==> src/rtl/tone_pkg.sv <==
// Shared definitions for the square-wave tone generator: divider FSM state
// encodings, default audible frequency limits and the request range check.
package tone_pkg;

    localparam int unsigned DEF_MIN_FREQ = 20;
    localparam int unsigned DEF_MAX_FREQ = 20000;

    localparam logic [1:0] ST_IDLE = 2'd0;
    localparam logic [1:0] ST_DIV  = 2'd1;
    localparam logic [1:0] ST_DONE = 2'd2;

    // True when freq lies inside the inclusive [lo, hi] band.
    function automatic logic freq_ok(input logic [31:0] freq,
                                     input logic [31:0] lo,
                                     input logic [31:0] hi);
        return (freq >= lo) && (freq <= hi);
    endfunction

endpackage

==> src/rtl/seq_div_restoring.sv <==
// Iterative restoring divider, one quotient bit per clock, MSB first.
// Ports:
//   iClock, iReset  clock and synchronous active-high reset
//   iStart          pulse: capture iDividend/iDivisor and begin
//   iDividend       unsigned dividend (DVD_W bits)
//   iDivisor        unsigned divisor (DVS_W bits)
//   oBusy           high while quotient bits are being produced
//   oDone           one-cycle pulse once oQuot is final
//   oQuot           quotient, held until the next iStart
module seq_div_restoring #(
    parameter int unsigned DVD_W = 32,
    parameter int unsigned DVS_W = 17
) (
    input  logic             iClock,
    input  logic             iReset,
    input  logic             iStart,
    input  logic [DVD_W-1:0] iDividend,
    input  logic [DVS_W-1:0] iDivisor,
    output logic             oBusy,
    output logic             oDone,
    output logic [DVD_W-1:0] oQuot
);

    localparam int unsigned CW = $clog2(DVD_W + 1);

    logic [DVD_W-1:0] r_quot;
    logic [DVS_W-1:0] r_rem;
    logic [DVS_W-1:0] r_dvs;
    logic [CW-1:0]    r_cnt;
    logic             r_busy;
    logic             r_done;

    logic [DVS_W:0]   w_trial;
    logic [DVS_W:0]   w_diff;
    logic             w_ge;

    // Partial remainder shifted left with the next dividend bit brought in.
    assign w_trial = {r_rem, r_quot[DVD_W-1]};
    assign w_ge    = (w_trial >= {1'b0, r_dvs});
    assign w_diff  = w_trial - {1'b0, r_dvs};

    // The dividend register doubles as the quotient shift register.
    always_ff @(posedge iClock) begin
        if (iReset) begin
            r_quot <= '0;
            r_rem  <= '0;
            r_dvs  <= '0;
            r_cnt  <= '0;
            r_busy <= 1'b0;
            r_done <= 1'b0;
        end else begin
            r_done <= 1'b0;
            if (iStart) begin
                r_quot <= iDividend;
                r_rem  <= '0;
                r_dvs  <= iDivisor;
                r_cnt  <= CW'(DVD_W);
                r_busy <= 1'b1;
            end else if (r_busy) begin
                r_rem  <= DVS_W'(w_ge ? w_diff : w_trial);
                r_quot <= {r_quot[DVD_W-2:0], w_ge};
                r_cnt  <= r_cnt - CW'(1);
                if (r_cnt == CW'(1)) begin
                    r_busy <= 1'b0;
                    r_done <= 1'b1;
                end
            end
        end
    end

    assign oBusy = r_busy;
    assign oDone = r_done;
    assign oQuot = r_quot;

endmodule

==> src/rtl/tone_square_gen.sv <==
// 50%-duty square-wave tone generator fed by the score player's
// enable/frequency pair. The half-period floor(CLK_HZ/(2*freq)) is computed
// by a sequential divider; new half-periods are applied only at output edges.
// Ports:
//   iClock, iReset  clock and synchronous active-high reset
//   iEnable         tone request
//   iFreq           requested frequency in Hz
//   oAudio          square-wave output
//   oActive         generator is toggling oAudio
//   oBusy           divider is computing
module tone_square_gen
    import tone_pkg::*;
#(
    parameter int unsigned CLK_HZ   = 50000000,
    parameter int unsigned FREQ_W   = 16,
    parameter int unsigned CNT_W    = 32,
    parameter int unsigned MIN_FREQ = DEF_MIN_FREQ,
    parameter int unsigned MAX_FREQ = DEF_MAX_FREQ
) (
    input  logic              iClock,
    input  logic              iReset,
    input  logic              iEnable,
    input  logic [FREQ_W-1:0] iFreq,
    output logic              oAudio,
    output logic              oActive,
    output logic              oBusy
);

    localparam int unsigned DVS_W = FREQ_W + 1;

    logic [1:0]        r_state;
    logic [FREQ_W-1:0] r_freq_lat;
    logic [CNT_W-1:0]  r_half_per;
    logic [CNT_W-1:0]  r_pend_half;
    logic              r_pend_valid;
    logic [CNT_W-1:0]  r_counter;
    logic              r_audio;
    logic              r_active;
    logic              r_discard;

    logic [1:0]        w_next_state;
    logic              w_div_start;
    logic              w_valid;
    logic              w_silent;
    logic              w_div_busy;
    logic              w_div_done;
    logic [CNT_W-1:0]  w_quot;
    logic [DVS_W-1:0]  w_divisor;
    logic              w_terminal;

    assign w_valid    = iEnable && freq_ok(32'(iFreq), 32'(MIN_FREQ), 32'(MAX_FREQ));
    assign w_silent   = !w_valid;
    assign w_divisor  = {iFreq, 1'b0};
    assign w_terminal = (r_counter == r_half_per - CNT_W'(1));

    seq_div_restoring #(
        .DVD_W (CNT_W),
        .DVS_W (DVS_W)
    ) u_div (
        .iClock    (iClock),
        .iReset    (iReset),
        .iStart    (w_div_start),
        .iDividend (CNT_W'(CLK_HZ)),
        .iDivisor  (w_divisor),
        .oBusy     (w_div_busy),
        .oDone     (w_div_done),
        .oQuot     (w_quot)
    );

    // Divider FSM state register.
    always_ff @(posedge iClock) begin
        if (iReset) r_state <= ST_IDLE;
        else        r_state <= w_next_state;
    end

    // Divider FSM next state; a new division starts only for a changed pitch.
    always_comb begin
        w_next_state = r_state;
        w_div_start  = 1'b0;
        case (r_state)
            ST_IDLE: begin
                if (w_valid && (iFreq != r_freq_lat)) begin
                    w_next_state = ST_DIV;
                    w_div_start  = 1'b1;
                end
            end
            ST_DIV:  if (w_div_done) w_next_state = ST_DONE;
            ST_DONE: w_next_state = ST_IDLE;
            default: w_next_state = ST_IDLE;
        endcase
    end

    // Frequency latch, pending half-period and square-wave generator.
    always_ff @(posedge iClock) begin
        if (iReset) begin
            r_freq_lat   <= '0;
            r_half_per   <= '0;
            r_pend_half  <= '0;
            r_pend_valid <= 1'b0;
            r_counter    <= '0;
            r_audio      <= 1'b0;
            r_active     <= 1'b0;
            r_discard    <= 1'b0;
        end else begin
            if (w_div_start) begin
                r_freq_lat <= iFreq;
                r_discard  <= 1'b0;
            end

            if (w_silent) begin
                // Clearing the latch forces a recompute on re-enable; a
                // division already running is allowed to finish unused.
                r_freq_lat   <= '0;
                r_audio      <= 1'b0;
                r_active     <= 1'b0;
                r_counter    <= '0;
                r_pend_valid <= 1'b0;
                if (r_state != ST_IDLE) r_discard <= 1'b1;
            end else if (!r_active) begin
                if (r_pend_valid) begin
                    r_half_per   <= r_pend_half;
                    r_counter    <= '0;
                    r_audio      <= 1'b1;
                    r_active     <= 1'b1;
                    r_pend_valid <= 1'b0;
                end
            end else if (w_terminal) begin
                r_audio   <= !r_audio;
                r_counter <= '0;
                if (r_pend_valid) begin
                    r_half_per   <= r_pend_half;
                    r_pend_valid <= 1'b0;
                end
            end else begin
                r_counter <= r_counter + CNT_W'(1);
            end

            // A fresh result overrides any older pending value on this edge.
            if ((r_state == ST_DONE) && !r_discard && !w_silent) begin
                r_pend_half  <= w_quot;
                r_pend_valid <= 1'b1;
            end
        end
    end

    assign oAudio  = r_audio;
    assign oActive = r_active;
    assign oBusy   = w_div_busy;

endmodule
==> config.mk <==
export PLATFORM = ihp-sg13g2
export DESIGN_NAME = tone_square_gen
export DESIGN_NICKNAME = d
export VERILOG_FILES = /design/src/rtl/tone_pkg.sv /design/src/rtl/seq_div_restoring.sv /design/src/rtl/tone_square_gen.sv
export SDC_FILE = /design/constraint.sdc
export NUM_CORES = 1
export LEC_CHECK = 0
export BUFFER_PORTS_ARGS = -buffer_cell sg13g2_buf_2
export CAP_MARGIN = 10
export CORE_MARGIN = 20
export CORE_UTILIZATION = 25
export CTS_CLUSTER_DIAMETER = 120
export DETAILED_ROUTE_END_ITERATION = 12
export PLACE_DENSITY = 0.42
export SLEW_MARGIN = 20
export SYNTH_ARGS = -nofsm -noshare
export SYNTH_HDL_FRONTEND = slang
export SYNTH_HIERARCHICAL = 1
export SYNTH_SLANG_ARGS = --single-unit
==> constraint.sdc <==
create_clock -name iClock -period 2.9 [get_ports iClock]
set_input_delay 0.29 -clock iClock [delete_from_list [all_inputs] [get_ports iClock]]
set_output_delay 0.29 -clock iClock [all_outputs]
set_load 0.03 [all_outputs]
# == Word-level counts from Yosys, hierarchy flattened ==
# Index checks and enable logic that the tools add are counted.
# totals
latch_bits,0
output_inout_bits,3
ff_bits,191
memories,0
mem_bits_rw,0
mem_bits_ro,0
inputBits,19
word_cells,84
# op_classes
n_reduce_logical,17
muxes,32
div_mod_pow,0
eq_ne,9
n_mul,0
shift,0
magnitude_cmp,3
bitwise_logic,2
addsub,4
# op_table
op,n
32-bit 2-to-1 mux,6
26-bit 2-to-1 mux,2
"32-bit by 1-bit adder with 32-bit output, second input constant",1
32-bit equality test,1
"32-bit by 1-bit subtractor with 32-bit output, second input constant",1
18-bit by 17-bit greater-or-equal comparator with 1-bit output,1
1-bit 2-to-1 mux,18
17-bit 2-to-1 mux,1
17-bit subtractor,1
"16-bit by 5-bit greater-or-equal comparator with 1-bit output, second input constant",1
"16-bit by 15-bit <= comparator with 1-bit output, second input constant",1
16-bit inequality test,1
6-bit 2-to-1 mux,2
"6-bit by 1-bit equality test with 1-bit output, second input constant",1
2-bit AND reduction,3
2-bit nonzero test,3
"6-bit by 1-bit subtractor with 6-bit output, second input constant",1
1-bit logical AND,5
2-bit 2-to-1 mux,2
"2-bit by 1-bit inequality test with 1-bit output, second input constant",2
"4-bit by 2-bit inequality test with 1-bit output, second input constant",1
2-bit one-hot mux with 2 select lines,1
2-bit OR reduction,2
3-bit OR reduction,1
6 further kinds,8

# == Logic depth before layout (Yosys ltp) ==
# Gate-level depths: netlist of the first run.
# depth
depth_word,9
mapped_depth,15
ltp_nobuf,10

# == By module ==
# The synthesis of the first run kept the hierarchy.
# modules_own_cells
module,area_per_inst_um2,cells_each,n_inst
tone_square_gen,12593.6,795,1
seq_div_restoring,8384.3,572,1

# == Worst setup path before layout of the first run ==
# Ideal clock, no wire load.
# synth_path
kind,input to register
start,input iFreq[0]
end,register u_div.r_rem[0]
slack_ns,0.465
t_required_ns,2.775
n_path_buf,6
setup_ns,0.125
stages,15
arrival_time_ns,2.310
cell_sequence,or4_1 o21ai_1 a21oi_1 nor4_1 inv_1 nor2_1 buf_1 buf_1 buf_1 nor2_1 buf_1 buf_1 buf_1 nand3_1 nand3_1
# synth_via
elab_chain_len,7
word_cells_on_any_way,9
classes_between,2 x order compare; 1 x eq/ne; 2 x mux; 4 x reduce/logical
# synth_rtl
item,line,rtl
"start, declared",tone_square_gen.sv:23,"input logic [FREQ_W-1:0] iFreq,"
16-bit by 5-bit greater-or-equal comparator with 1-bit output / 16-bit by 15-bit <= comparator with 1-bit output (equally long branches),tone_pkg.sv:16,return (freq >= lo) && (freq <= hi);
1-bit logical AND,tone_pkg.sv:16,
1-bit logical AND,tone_square_gen.sv:51,"assign w_valid = iEnable && freq_ok(32'(iFreq), 32'(MIN_FREQ), 32'(MAX_FREQ));"
1-bit logical AND (*),tone_square_gen.sv:82,if (w_valid && (iFreq != r_freq_lat)) begin
1-bit 2-to-1 mux (*),tone_square_gen.sv:82,
1-bit 2-to-1 mux (*),tone_square_gen.sv:80,case (r_state)
via w_div_start,tone_square_gen.sv:42,logic w_div_start;
2-bit OR reduction (no source line) (*),-,
"end signal, assigned",seq_div_restoring.sv:60,r_rem <= DVS_W'(w_ge ? w_diff : w_trial);
"end, declared",seq_div_restoring.sv:27,logic [DVS_W-1:0] r_rem;
# Mark *: on every way through the listed nets, which the timed path passes. The rest lies on a longest branch.
# A chain may end at the register's enable or synchronous reset.

# == Final worst setup path of the first run ==
# layout_path
start,register r_half_per[4]
end,register r_half_per[20]
# layout_via
elab_chain_len,4
# layout_rtl
item,line,rtl
"start, declared",tone_square_gen.sv:33,logic [CNT_W-1:0] r_half_per;
"start signal, assigned",tone_square_gen.sv:121,r_half_per <= r_pend_half;
"start signal, assigned",tone_square_gen.sv:131,r_half_per <= r_pend_half;
32-bit by 1-bit subtractor with 32-bit output,tone_square_gen.sv:54,assign w_terminal = (r_counter == r_half_per - CNT_W'(1));
32-bit equality test,tone_square_gen.sv:54,
2-bit by 1-bit inequality test with 1-bit output (no source line),-,
2-bit AND reduction (no source line),-,
# No other way between the ends.

==> impl_metrics.csv, run 1 <==
group,metric,value,unit
outcome,status,"complete, but fails checks",
outcome,violations,"fanout limit",
synthesis,ys_seq_area_share,44.8,%
placement,portBuffers,21,
synthesis,postSynthCellCount,1367,
sta,finalCritPeriodShare,86.9,%
detailed_routing,wl_metal2,20.9,mm
clocking,cts_sinks,192,
detailed_routing,wl_metal4,1.01,mm
sta,fin_crit,2.52,ns
power,peakVddDrop,6410,uV
sta,hold_violations,0,
power,p_leak,3670,nW
detailed_routing,post-route-drc-count,0,
die,io_pins,22,
sta,finalSetupTns,0,ns
final_layout,nets,1680,
final_layout,syn_to_final_growth,18.3,%
detailed_routing,dr.pass1.iters,4,
detailed_routing,vias_per_cell,5.66,
placement,gp_congestion,0.469,
sta,rsz0062_at_grt,"false",
clocking,cts_buffers,49,
detailed_routing,wl_per_cell,23.5,um
detailed_routing,wl_metal3,17.1,mm
global_routing,grt_pass1_vias,9803,
setup_path,cp-start-kind,"register",
die,dieArea,0.109,mm^2
final_layout,regArea,0.00941,mm^2
clocking,cts-root-buf,"buf_16",
clocking,clk_pin_slew_worst_paths,0.02,ns
setup_path,rrSetupSlack,0.38,ns
synthesis,avgSynthCellArea,15.3,um^2
global_routing,grt_max_degree,17,
setup_path,endpoint,"r_half_per[20]",
final_layout,mostFrequentLayoutCell,"nand2_1",
global_routing,grt_pass1_wl,62.2,mm
clocking,h-tree-depth,5,
flow_run,maxCapViolCount,0,
detailed_routing,drt-initial-drc-count,336,
synthesis,synth_area,0.0210,mm^2
setup_path,worstPathArrival,2.69,ns
setup_path,crit_fanout,8,
final_layout,layout_common_cells,"220 x nand2_1, 204 x tiehi, 192 x dfrbpq_1",
sta,drv_slew,0,
detailed_routing,drtAntennaViolNets,0,
die,rows,75,
setup_path,end_kind,"register",
clocking,cts_resized,0,
die,nWellTaps,0,
synthesis,ys_ff_latch,192,
synthesis,synth_top_flop_cell,"dfrbpq_1",
die,die_h,330,um
global_routing,overflow,0,
clocking,insertion_delay,0.30,ns
clocking,postCtsSetupRepairBufs,0,
synthesis,yosys_warnings,4,
power,power_density,304,mW/mm^2
final_layout,fill_cells,5531,
global_routing,track_usage,4.81,%
die,start_util,25.6,%
setup_path,cp-startpoint,"r_half_per[4]",
sta,finalClockSkew,0.0102,ns
final_layout,post_route_cells_drive_above_1_share,5.73,%
sta,relSlewSlack,81.4,%
sta,worst_slew_pin_slew,0.466,ns
setup_path,reg2reg_from,"r_half_per[4]",
clocking,cts_tree,"done",
setup_path,timing.rr.end,"r_half_per[20]",
clocking,postCtsHoldBufs,0,
placement,post-dp-hpwl,30.2,mm
final_layout,diodes,0,
global_routing,antenna_found_initial,0,
power,finalPower,0.00755,W
setup_path,rr_worst_depth,11,
setup_path,cp.required,3.07,ns
detailed_routing,finalWirelength,39.0,mm
placement,place_area,0.0226,mm^2
sta,clock.fmax,397,MHz
sta,drv_fanout,1,
synthesis,yosysUniqueCellTypes,41,
clocking,cts.path.max_buffers,3,
final_layout,postLayoutCellArea,0.0248,mm^2
sta,finalSetupViolCount,0,
setup_path,path_class,"reg2reg",
die,die_width,330,um
hold_path,min-delay-path-class,"in2reg",
die,coreArea,0.0821,mm^2
detailed_routing,via_count,9387,
final_layout,multi_input_area,0.0104,mm^2
[report_power, final]
part / switching (W) / internal [W]
Combinational: 0.000272 / 0.000163
Clock: 0.000977 / 0.00245
Sequential: 0.0000329 / 0.00366
Total: 0.00128 / 0.00627
[state kept, by name, indices dropped and copies added, names as in the netlist]
signal	flops
u_div/r_cnt	6
oActive	1
u_div/oBusy	1
r_freq_lat	16
u_div/oDone	1
r_discard	1
r_state	2
u_div/oQuot	32
r_pend_valid	1
oAudio	1
r_counter	32
r_pend_half	32
u_div/r_rem	17
u_div/r_dvs	17
r_half_per	32
[final cells by class]
class,instances,area share (%)
timing repair buffer,123,3.89
clock buffer,49,8.96
multi-input combinational,1028,41.7
tie,225,6.58
sequential,192,37.9
inverter,42,0.921
[per-layer routing]
layer	GRT usage (%)	share of wire (%)
Metal5	0	0
Metal3	7.86	44
Metal2	11.7	54
Metal4	0	2.6
[worst max-delay path: stages, from the launching register on]
cell	delay [ns]
dfrbpq_1	0.22
nor4_2	0.27
nand4_1	0.24
buf_2	0.18
buf_1	0.13
nand3_1	0.05
a22oi_1	0.06
nor4_1	0.32
a21oi_2	0.17
nor3_2	0.32
buf_2	0.24
mux2_1	0.18
[cell families (layout without fill, tap and decap cells)]
logic type,count (synthesis),in the layout,synth area share [%]
AO/OA/AOI/OAI,229,229,10.5
XOR/XNOR,96,96,6.64
buffers and inverters,144,214,5.67
flip-flops,192,192,44.8
multiplexers,64,64,5.55
other,3,225,0.104
AND/OR/NAND/NOR,639,639,26.7
[worst min path at each step]
stage                      startpoint             to  slack (ns)  cells after the start
after floorplan           u_div/oDone     r_state[1]        0.26                      2
after CTS                    iFreq[6]  r_freq_lat[6]        0.17                      3
after global routing         iFreq[1]  r_freq_lat[1]        0.16                      3
after global placement    u_div/oDone     r_state[1]        0.27                      2
after detailed placement  u_div/oDone     r_state[1]        0.27                      2
final                        iFreq[6]  r_freq_lat[6]        0.20                      3
[Yosys cell counts, drive strengths merged, types with 11 or more instances]
| master | number | area (um^2) |
|---|---|---|
| nand4 | 30 | 327 |
| nor2 | 97 | 708 |
| nand2b | 28 | 259 |
| buf | 102 | 962 |
| mux2 | 64 | 1160 |
| o21ai | 72 | 653 |
| nand2 | 220 | 1600 |
| nor3 | 34 | 316 |
| nor2b | 83 | 760 |
| a21oi | 132 | 1220 |
| nor4 | 34 | 392 |
| or2 | 13 | 118 |
| xnor2 | 58 | 842 |
| inv | 42 | 229 |
| dfrbpq | 192 | 9410 |
| xor2 | 38 | 552 |
| or3 | 13 | 165 |
| a221oi | 11 | 160 |
| nand3 | 44 | 399 |
[metrics by stage]
step / hold slack (ns) / setup slack, ns / instances / util (%)
floorplan: 0.256 / 0.465 / 1589 / -
global placement: 0.270 / 0.370 / 1610 / 27.5
finish: 0.198 / 0.379 / 1659 / 30.2
global route: 0.158 / 0.114 / 1659 / 30.2
CTS: 0.165 / 0.315 / 1659 / 30.2
detailed placement: 0.271 / 0.350 / 1610 / 27.5
(Power assumes the default switching activity.)
==> inputs of run 2 (changes only) <==
--- a/config.mk
+++ b/config.mk
@@ -9,6 +9,7 @@
 export CAP_MARGIN = 10
 export CORE_MARGIN = 20
 export CORE_UTILIZATION = 25
+export CTS_BUF_LIST = sg13g2_buf_4
 export CTS_CLUSTER_DIAMETER = 120
 export DETAILED_ROUTE_END_ITERATION = 12
 export PLACE_DENSITY = 0.42
==> run 2 against run 1 <==
  * The run still ends with fanout limit unresolved
  * Clock-buffer cell count unchanged
  * Sequential cell count unchanged
  * Via count up 0.82%
  * Maximum frequency shrank 0.51%
  * Sequential share of layout area is 2.5 points higher
  * Die area did not move
  * Design area is 6.1% lower
  * Utilization shrank 1.8 points
  * Critical path depth unchanged
  * Routed wire length up 0.23%
  * Global-route usage hardly changed
  * Largest power group unchanged
==> impl_metrics.csv, run 2 (same netlist as run 1, synthesis figures left out) <==
group,metric,value,unit
outcome,status,"complete, but fails checks",
outcome,violations,"fanout limit",
detailed_routing,top_layer_used,"Metal4",
sta,finalSetupViolCount,0,
final_layout,layout_common_cells,"220 x nand2_1, 204 x tiehi, 192 x dfrbpq_1",
final_layout,syn_to_final_growth,11.1,%
die,die_h,330,um
sta,clock.fmax,395,MHz
clocking,cts_buffers,49,
setup_path,cp-startpoint,"r_half_per[4]",
final_layout,multi_input_area,0.0104,mm^2
setup_path,timing.rr.end,"r_half_per[20]",
global_routing,overflow,0,
setup_path,end_kind,"register",
final_layout,postLayoutCellArea,0.0233,mm^2
placement,post-dp-hpwl,30.2,mm
power,peakVddDrop,3500,uV
hold_path,hold_depth,3,
placement,portBuffers,21,
setup_path,cp.required,3.20,ns
die,rows,75,
clocking,clk_pin_slew_worst_paths,0.05,ns
detailed_routing,wl_metal4,584,um
clocking,cts_tree,"done",
setup_path,cp-start-kind,"register",
power,intPower,0.00442,W
placement,place_area,0.0226,mm^2
final_layout,fill_cells,5651,
die,io_pins,22,
detailed_routing,wl_metal2,21.2,mm
die,start_util,25.6,%
clocking,cts-root-buf,"buf_4",
detailed_routing,via_count,9464,
sta,fin_crit,2.53,ns
detailed_routing,vias_per_cell,5.70,
die,dieArea,0.109,mm^2
die,die_width,330,um
sta,relSlewSlack,82.0,%
detailed_routing,wl_metal3,17.3,mm
power,p_leak,3720,nW
sta,drv_fanout,1,
global_routing,grt_max_degree,17,
die,nWellTaps,0,
global_routing,antenna_found_initial,0,
clocking,cts_resized,0,
clocking,insertion_delay,0.41,ns
placement,gp_congestion,0.469,
detailed_routing,drt-initial-drc-count,354,
hold_path,min-delay-path-class,"in2reg",
power,swShare,17.9,%
sta,hold_violations,0,
setup_path,path_class,"reg2reg",
final_layout,nets,1680,
clocking,postCtsHoldBufs,0,
final_layout,post_route_cells_drive_above_1_share,5.73,%
global_routing,grt_pass1_wl,62.2,mm
die,coreArea,0.0821,mm^2
clocking,cts_sinks,192,
detailed_routing,post-route-drc-count,0,
power,finalPower,0.00538,W
global_routing,track_usage,4.80,%
global_routing,grt_pass1_vias,9807,
setup_path,rr_worst_depth,11,
detailed_routing,finalWirelength,39.1,mm
setup_path,crit_fanout,8,
sta,drv_slew,0,
sta,finalSetupTns,0,ns
detailed_routing,wl_per_cell,23.5,um
setup_path,rrSetupSlack,0.37,ns
final_layout,regArea,0.00941,mm^2
clocking,postCtsSetupRepairBufs,0,
hold_path,hold_path_end,"r_freq_lat[6]",
sta,worst_slew_pin_slew,0.452,ns
detailed_routing,drtAntennaViolNets,0,
sta,rsz0062_at_grt,"false",
final_layout,diodes,0,
power,power_density,231,mW/mm^2
hold_path,worstHoldStart,"iFreq[6]",
power,p_sw,0.000964,W
detailed_routing,dr.pass1.iters,5,
power,power.share.clock,23.8,%
setup_path,worstPathArrival,2.83,ns
power,combPwrFrac,8.1,%
final_layout,mostFrequentLayoutCell,"nand2_1",
setup_path,reg2reg_from,"r_half_per[4]",
power,power_frac_seq,68.1,%
clocking,cts.path.max_buffers,3,
clocking,h-tree-depth,5,
flow_run,maxCapViolCount,0,
sta,finalClockSkew,0.00877,ns
sta,finalCritPeriodShare,87.4,%
-- run 2: metal layers --
layer,GRT usage [%],vias up
Metal5,0,-
Metal4,0,0
Metal3,7.96,122
Metal2,11.6,4199
Metal1,-,5143
-- run 2: how the worst max path moves through the flow --
stage                     end  slack (ns)  depth (start not counted)
2_1_floorplan  u_div/r_rem[0]        0.46                         15
3_3_place_gp   r_half_per[17]        0.37                         11
3_5_place_dp   r_half_per[20]        0.35                         11
4_1_cts        r_half_per[20]        0.31                         11
5_1_grt        r_half_per[17]        0.12                         11
6_report       r_half_per[20]        0.37                         11
-- run 2: cell type report --
cell class | instances | share of cell area (%)
Sequential cell | 192 | 40.4
Clock buffer | 49 | 3.05
Multi-Input combinational cell | 1028 | 44.5
Timing Repair Buffer | 123 | 4.14
Tie cell | 225 | 7.01
Inverter | 42 | 0.981
-- run 2: metrics by stage --
step | hold WS, ns | instances | setup WS, ns | utilization (%)
after CTS | 0.0347 | 1659 | 0.314 | 28.4
after global routing | 0.0154 | 1659 | 0.122 | 28.4
after floorplan | 0.256 | 1589 | 0.465 | -
final | 0.0797 | 1659 | 0.366 | 28.4
after detailed placement | 0.271 | 1610 | 0.350 | 27.5
after global placement | 0.270 | 1610 | 0.370 | 27.5
-- run 2: worst max-delay path, cell delays in order (launching register included) --
cell      delay [ns]
dfrbpq_1        0.23
nor4_2          0.28
nand4_1         0.23
buf_2           0.17
buf_1           0.13
nand3_1         0.05
a22oi_1         0.06
nor4_1          0.34
a21oi_2         0.18
nor3_2          0.32
buf_2           0.24
mux2_1          0.18
-- run 2: power groups by stage --
| stage | combinational (W) | sequential, W | clock [W] |
|---|---|---|---|
| after CTS | 0.000438 | 0.00366 | 0.00134 |
| after global routing | 0.000493 | 0.00366 | 0.00146 |
| after floorplan | 0.000368 | 0.00370 | 0 |
| final | 0.000436 | 0.00367 | 0.00128 |
| after detailed placement | 0.000436 | 0.00372 | 0 |
| after global placement | 0.000437 | 0.00372 | 0 |
